===== src/rtl/pair_seq_checker_sat_counter.sv =====
// Saturating up-counter with synchronous clear.
// clr wins over inc.
module sat_counter #(
    parameter int CNT_W = 8
) (
    input  logic             clk,
    input  logic             rst_n,
    input  logic             clr,
    input  logic             inc,
    output logic [CNT_W-1:0] cnt
);

    localparam logic [CNT_W-1:0] MAX = {CNT_W{1'b1}};

    logic [CNT_W-1:0] cnt_q;
    logic [CNT_W-1:0] cnt_d;

    always_comb begin
        cnt_d = cnt_q;
        if (clr) begin
            cnt_d = '0;
        end else if (inc && (cnt_q != MAX)) begin
            cnt_d = cnt_q + 1'b1;
        end
    end

    always_ff @(posedge clk or negedge rst_n) begin
        if (!rst_n) begin
            cnt_q <= '0;
        end else begin
            cnt_q <= cnt_d;
        end
    end

    assign cnt = cnt_q;

endmodule


===== config.mk =====
export PLATFORM = asap7
export DESIGN_NAME = sat_counter
export DESIGN_NICKNAME = d
export VERILOG_FILES = /design/src/rtl/pair_seq_checker_sat_counter.sv
export SDC_FILE = /design/constraint.sdc
export NUM_CORES = 1
export LEC_CHECK = 0
export BUFFER_PORTS_ARGS = -buffer_cell BUFx2_ASAP7_75t_R
export CAP_MARGIN = 5
export CORE_MARGIN = 1.2
export CORE_UTILIZATION = 40
export CORNER = WC
export CTS_BUF_LIST = BUFx16f_ASAP7_75t_R
export DETAILED_ROUTE_END_ITERATION = 10
export PLACE_DENSITY_LB_ADDON = 0.25
export SETUP_SLACK_MARGIN = 2.0
export SKIP_CTS_REPAIR_TIMING = 1
export SLEW_MARGIN = 20
export SYNTH_ARGS = -nofsm -noshare
export SYNTH_HDL_FRONTEND = slang
export SYNTH_SLANG_ARGS = --single-unit
export TNS_END_PERCENT = 1

===== constraint.sdc =====
# times in ps, capacitances in fF
create_clock -name clk -period 820 [get_ports clk]
set_clock_uncertainty 20 [all_clocks]
set_input_delay 82 -clock clk [delete_from_list [all_inputs] [get_ports clk]]
set_output_delay 82 -clock clk [all_outputs]
set_load 10 [all_outputs]

==> results of run 1 <==
## cell families after synthesis
family / Yosys count
other cells: 1
compound gates: 11
simple gates: 13
flops: 8
xor+xnor: 1
buf+inv: 15
## how the worst max path moves through the flow
stage,from,end,slack [ps],depth (start not counted)
floorplan,cnt[2],cnt[2],455,4
global placement,cnt[6],cnt[1],456,4
detailed placement,cnt[6],cnt[1],452,4
CTS,cnt[0],cnt[0],449,2
global route,cnt[0],cnt[0],440,2
finish,cnt[0],cnt[0],450,2
## per-stage QoR
step / cell area [sq um] / instances
4_1_cts: 9.54 / 95
6_report: 9.54 / 95
2_1_floorplan: 7.26 / 56
5_1_grt: 9.54 / 95
3_3_place_gp: 8.57 / 92
3_5_place_dp: 8.57 / 92
## worst reg2reg max path, stage by stage, from the launching register on
cell and delay [ps]:
DFFASRHQNx1 111, OR5x1 90, OA211x2 54, OR3x1 50, INVx2 12
## placed cells by master, fill, tap and decap left out
cell / count
OR5x1: 1
AO21x1: 2
OA211x2: 3
AND2x4: 1
OR2x2: 1
AND3x1: 1
DFFASRHQNx1: 8
OR4x2: 1
NAND2x1: 1
NOR3x2: 1
OR3x1: 3
BUFx16f: 3
OA21x2: 1
AOI21x1: 1
INVx1: 11
OAI21x1: 1
XNOR2x2: 1
INVx2: 1
NOR2x1: 2
TIEHIx1: 8
AOI211x1: 3
AND4x2: 1
BUFx2: 11
## layer usage
metal  up-vias  share of wire [%]
M6           0                  0
M2         240                 36
M5           0                5.9
M7           -                  0
M3          26                 47
M1         187                  -
M4          12                8.5
## power groups by stage
stage	clock (W)	sequential (W)	combinational [W]
2_1_floorplan	0	0.00000579	0.00000208
6_report	0.0000244	0.00000594	0.00000244
3_3_place_gp	0	0.00000601	0.00000244
5_1_grt	0.0000253	0.00000598	0.00000258
3_5_place_dp	0	0.00000602	0.00000245
4_1_cts	0.0000246	0.00000595	0.00000245
## cell type report
cell class	instances	area, sq um	area share (%)
Sequential cell	8	3.03	31.8
Tie cell	8	0.350	3.67
Tap cell	28	0.816	8.56
Inverter	12	0.539	5.66
Clock buffer	3	0.962	10.1
Multi-Input combinational cell	25	3.03	31.8
Timing Repair Buffer	11	0.802	8.41
==> run_results.csv, run 1 <==
group,metric,value,unit
run_status,status,"completed",
synthesis,avgSynthCellArea,0.142,sq um
route,ant_nets,0,
floorplanning,die_area,43.2,sq um
route,vias,465,
grt,grt_max_degree,9,
route,drtIter0Drc,24,
finish,utilization,61.5,%
clock_tree,htree_levels,1,
critical_path,critPathArrivalTime,268,ps
timing,min_period,370,ps
timing,setup_ws,450,ps
floorplanning,die_height,6.57,um
grt,grtUsagem2,8.19,%
grt,grt_pass1_vias,458,
placement,dp_hpwl,94,um
pwr,p_sw_share,20.9,%
synthesis,netlist_instances,49,
timing,fin_crit_sh,45.1,%
clock_tree,root_buffer,"BUFx16f",
synthesis,synth_top_area_share,43.6,%
synthesis,synth_adder_area_share,0,%
pwr,p_seq_share,18.1,%
clock_tree,max-clock-path-buffers,2,
floorplanning,pin_count,12,
synthesis,synth_top_cell_by_area,"DFFASRHQNx1",
clock_tree,cts_tree,"built",
pwr,power_density,3440,mW/mm^2
pwr,p_int,0.0000258,W
critical_path,slowest_delay,131,ps
pwr,power_frac_clock,74.5,%
critical_path,critPathKind,"flip-flop to output pin",
critical_path,crit_buf_inv,2,
synthesis,synth_compound_area_share,19.9,%
timing,setup_viol,0,
route,firstDrtPassIters,2,
route,dr_wl_m3,55,um
synthesis,synth_simple_gate_area_share,21.4,%
critical_path,cp_max_fo,6,
placement,dp_slack,452,ps
floorplanning,initial_utilization,44.8,%
critical_path,critical-path-top-delay-family,"flip-flops",
synthesis,yosys_warnings,1,
clock_tree,clock-sinks,8,
grt,grt_pass1_wl,201,um
finish,num-fill-cells,84,
clock_tree,clock_latency,48,ps
route,wl_m4,10,um
critical_path,rrSetupSlack,452,ps
grt,grt_util_m4,2.87,%
timing,finalMaxSlewViolations,0,
pwr,switchingPower,0.00000684,W
critical_path,cp-start-kind,"flip-flop",
critical_path,worst_setup_path_end_kind,"output pin",
synthesis,ys.flop_type,"DFFASRHQNx1",
grt,use_m3,6.57,%
critical_path,cp_slowest_cell,"DFFASRHQNx1",
clock_tree,clkTransAtPathRegs,11,ps
grt,track_usage,4.06,%
timing,hold_slack,15.9,ps
critical_path,reg2reg_to,"cnt[1]",
synthesis,yosysSeqAreaShare,43.6,%
synthesis,ys_ff_latch,8,
synthesis,synth.most_common_cell,"INVx1",
synthesis,synth_xor_area_share,2.31,%
grt,grt_busiest_layer,"M2",
timing,worst_pin_slew,114,ps
critical_path,cp_cell_sequence,"INVx1, BUFx2",
synthesis,synth_comb_area_leader,"simple AND/OR/NAND/NOR gates",
floorplanning,fp-row-count,14,
timing,slew_headroom,64.5,%
placement,place_congestion,0.462,
synthesis,ys_types,24,
timing,hold_viol_final,0,
pwr,combPwrFrac,7.4,%
timing,finalSetupTns,0,ps
critical_path,worstReg2RegStart,"cnt[6]",
finish,diodes,0,
route,wirelength_m2,43,um
synthesis,synth_commonest_cells,"INVx1, DFFASRHQNx1, AOI211x1, OA211x2, OR3x1",
finish,largest_reg_flops,8,
critical_path,rr_worst_depth,4,
route,drc,0,
synthesis,ys_top_cells_by_area,"DFFASRHQNx1, AOI211x1, INVx1",
pwr,p_leak,107,nW
pwr,finalPower,0.0000328,W
floorplanning,die_w,6.57,um
synthesis,synth-async-reset-ratio,100,%
placement,port_buffers,11,
route,vias_per_cell,4.89,
finish,synthToLayoutAreaGrowth,37.1,%
route,routedWlPerCell,1.24,um
grt,overflow,0,
pwr,ir_drop,1.44,mV
timing,fmax,2.70,GHz
finish,nets,73,
synthesis,syn-cell-area,6.96,sq um
floorplanning,core,15.5,sq um
finish,final_layout_size_suffix_gt1_share,37.3,%
hold_path,min_path_type,"input port to async pin",
timing,grt_setup_unrepaired,"false",
critical_path,required,718,ps
job,drv_cap,0,
route,finalWirelength,118,um
clock_tree,cts_buffers,3,
Power figures use the tool's default switching activity.
==> inputs of run 2 (changes only) <==
Settings changed: ABC_AREA set to 1.
Clock period 820 ps to 330 ps, I/O delays scaled along.
==> run 2 against run 1 <==
Net effect:
- critical endpoint is now cnt[4]
- core utilization is 3.3 points higher
- largest cell class is now multi-input combinational cells
- design area is 35% higher
- cell count is 38% higher
- first-iteration DRC count is 75% lower
- worst setup slack worse by 440 ps
- die area is 16% higher
- sequential power grew to 2.6 times the previous value
- global-route usage is 0.45 points higher
- synthesized cell count is 33% higher
- hold slack worse by 14 ps
- sequential cell count stayed put
- largest power group unchanged
- total power grew to 2.7 times the previous value
==> run_results.csv, run 2 <==
group,metric,value,unit
grt,grt_max_degree,9,
synthesis,synth_compound_area_share,22.5,%
placement,dp_slack,1.23,ps
grt,track_usage,4.51,%
route,drtIter0Drc,6,
grt,overflow,0,
finish,ff_latch_area,3.03,sq um
critical_path,cp_cell_sequence,"NOR2x1, NAND2x2, BUFx3, OAI21x1, NOR2x1, NAND2x1, NAND2x2",
synthesis,syn-cell-area,8.69,sq um
timing,min_period,324,ps
floorplanning,initial_utilization,43.8,%
synthesis,ys_types,19,
clock_tree,max-clock-path-buffers,2,
timing,finalMaxSlewViolations,0,
timing,worst_pin_slew,86.4,ps
clock_tree,clock_latency,48,ps
finish,diodes,0,
route,vias,666,
timing,slew_headroom,73.0,%
critical_path,critPathKind,"flip-flop to flip-flop",
route,ant_nets,0,
route,routedWlPerCell,1.25,um
floorplanning,die_area,49.8,sq um
synthesis,synth_adder_area_share,0,%
hold_path,min_path_type,"input port to flip-flop",
synthesis,ys.flop_type,"DFFASRHQNx1",
finish,layout_common_cells,"BUFx2, INVx1, DFFASRHQNx1, TIEHIx1, NOR2x1",
timing,fin_crit_sh,98.2,%
synthesis,synth_xor_area_share,0,%
floorplanning,pin_count,12,
finish,final_common_cell,"BUFx2",
finish,utilization,64.8,%
critical_path,cp_max_fo,5,
synthesis,netlist_instances,65,
placement,dp_hpwl,133,um
timing,setup_ws,5.93,ps
clock_tree,clkTransAtPathRegs,11,ps
floorplanning,die_height,7.06,um
finish,synthToLayoutAreaGrowth,47.8,%
timing,grt_setup_unrepaired,"true",
critical_path,cp-start-kind,"flip-flop",
placement,dp.cells,123,
timing,fmax,3.09,GHz
synthesis,yosys_warnings,1,
pwr,p_leak,149,nW
clock_tree,cts_buffers,3,
clock_tree,cts_tree,"built",
route,drc,0,
finish,final_layout_size_suffix_gt1_share,43.4,%
synthesis,synth_commonest_cells,"INVx1, DFFASRHQNx1, NOR2x1, OAI21x1, NAND2x1",
critical_path,required,324,ps
timing,hold_viol_final,0,
critical_path,critical-path-top-delay-family,"simple AND/OR/NAND/NOR gates",
synthesis,avgSynthCellArea,0.134,sq um
synthesis,synth_simple_gate_area_share,34.9,%
floorplanning,die_w,7.06,um
grt,grt_pass1_wl,275,um
critical_path,crit_buf_inv,1,
critical_path,critPathArrivalTime,318,ps
synthesis,yosysSeqAreaShare,34.9,%
timing,setup_viol,0,
synthesis,synth_top_cell_by_area,"DFFASRHQNx1",
route,vias_per_cell,5.08,
floorplanning,fp-row-count,16,
synthesis,synth-async-reset-ratio,100,%
critical_path,cp_slowest_cell,"DFFASRHQNx1",
critical_path,slowest_delay,90,ps
synthesis,synth_top_area_share,34.9,%
route,firstDrtPassIters,2,
finish,num-fill-cells,128,
floorplanning,core,19.8,sq um
job,drv_cap,0,
run_status,status,"completed",
critical_path,worst_setup_path_end_kind,"flip-flop",
route,finalWirelength,164,um
pwr,power_density,6950,mW/mm^2
synthesis,ys_top_cells_by_area,"DFFASRHQNx1, OAI21x1, NOR2x1",
finish,multi_input_area,5.04,sq um
finish,stdcell_count,131,
placement,port_buffers,11,
finish,largest_reg_flops,8,
pwr,ir_drop,3.36,mV
synthesis,synth_comb_area_leader,"simple AND/OR/NAND/NOR gates",
finish,nets,105,
synthesis,synth.most_common_cell,"INVx1",
synthesis,ys_ff_latch,8,
placement,place_congestion,0.454,
grt,grt_pass1_vias,635,
clock_tree,clock-sinks,8,
clock_tree,htree_levels,1,
clock_tree,root_buffer,"BUFx16f",
-- run 2: changes by cell type after synthesis, moves of 2 or more --
| cell | change |
|---|---|
| AND2x2 | +4 |
| OR3x1 | -2 |
| NAND2x2 | +3 |
| NOR2x1 | +5 |
| NAND2x1 | +4 |
| OAI21x1 | +5 |
| AO21x1 | -2 |
| OA211x2 | -3 |
| NAND3x1 | +3 |
| NOR2x2 | +2 |
| AOI21x1 | +3 |
-- run 2: stage by stage --
step | instance area, sq um | hold WS [ps] | TNS, ps | total power, W
after global placement | 11.4 | 17.7 | 0 | 0.0000283
after floorplan | 9.05 | -15.2 | -89.7 | 0.0000250
after CTS | 12.3 | -31.5 | -18.4 | 0.0000891
final | 12.8 | 1.89 | 0 | 0.0000893
after detailed placement | 11.4 | 17.9 | 0 | 0.0000284
after global routing | 12.8 | 3.92 | -21.3 | 0.0000916
-- run 2: per-layer routing --
metal | part of all wire, % | wire, um | GRT usage (%)
M5 | 4.3 | 7 | 2.48
M7 | 0 | 0 | 0
M3 | 49 | 81 | 8.62
M6 | 0 | 0 | 0
M2 | 38 | 63 | 8.72
M4 | 6.7 | 11 | 2.42
-- run 2: logic make-up (layout without fill, tap and decap cells) --
| group | after synthesis | count (layout) |
|---|---|---|
| other | 1 | 8 |
| AOI/OAI and AO/OA | 15 | 15 |
| DFF | 8 | 8 |
| and+or+nand+nor | 28 | 28 |
| buffers and inverters | 13 | 40 |
-- run 2: area by class of cell --
cell class | instances | share of cell area [%]
Inverter | 12 | 4.31
Sequential cell | 8 | 23.6
Tap cell | 32 | 7.26
Timing Repair Buffer | 25 | 15.3
Clock buffer | 3 | 7.49
Multi-Input combinational cell | 43 | 39.3
Tie cell | 8 | 2.72
-- run 2: power by group --
part | switching (W) | total, W | internal, W
Sequential | 0.000000770 | 0.0000155 | 0.0000147
Clock | 0.0000115 | 0.0000604 | 0.0000489
Combinational | 0.00000895 | 0.0000134 | 0.00000430
Total | 0.0000213 | 0.0000893 | 0.0000679
-- run 2: path summary, 6_finish.rpt --
| kind | start | endpoint | slack, ps | cells after the start |
|---|---|---|---|---|
| setup / recovery | cnt[3] | cnt[4] | 6 | 7 |
| hold / removal | clr | cnt[7] | 2 | 2 |
| setup reg to reg | cnt[3] | cnt[4] | 6 | 7 |
| hold reg to reg | cnt[7] | cnt[7] | 98 | 2 |
| max in group asynchronous | rst_n | cnt[4] | 261 | 3 |
| min in group asynchronous | rst_n | cnt[3] | 13 | 3 |
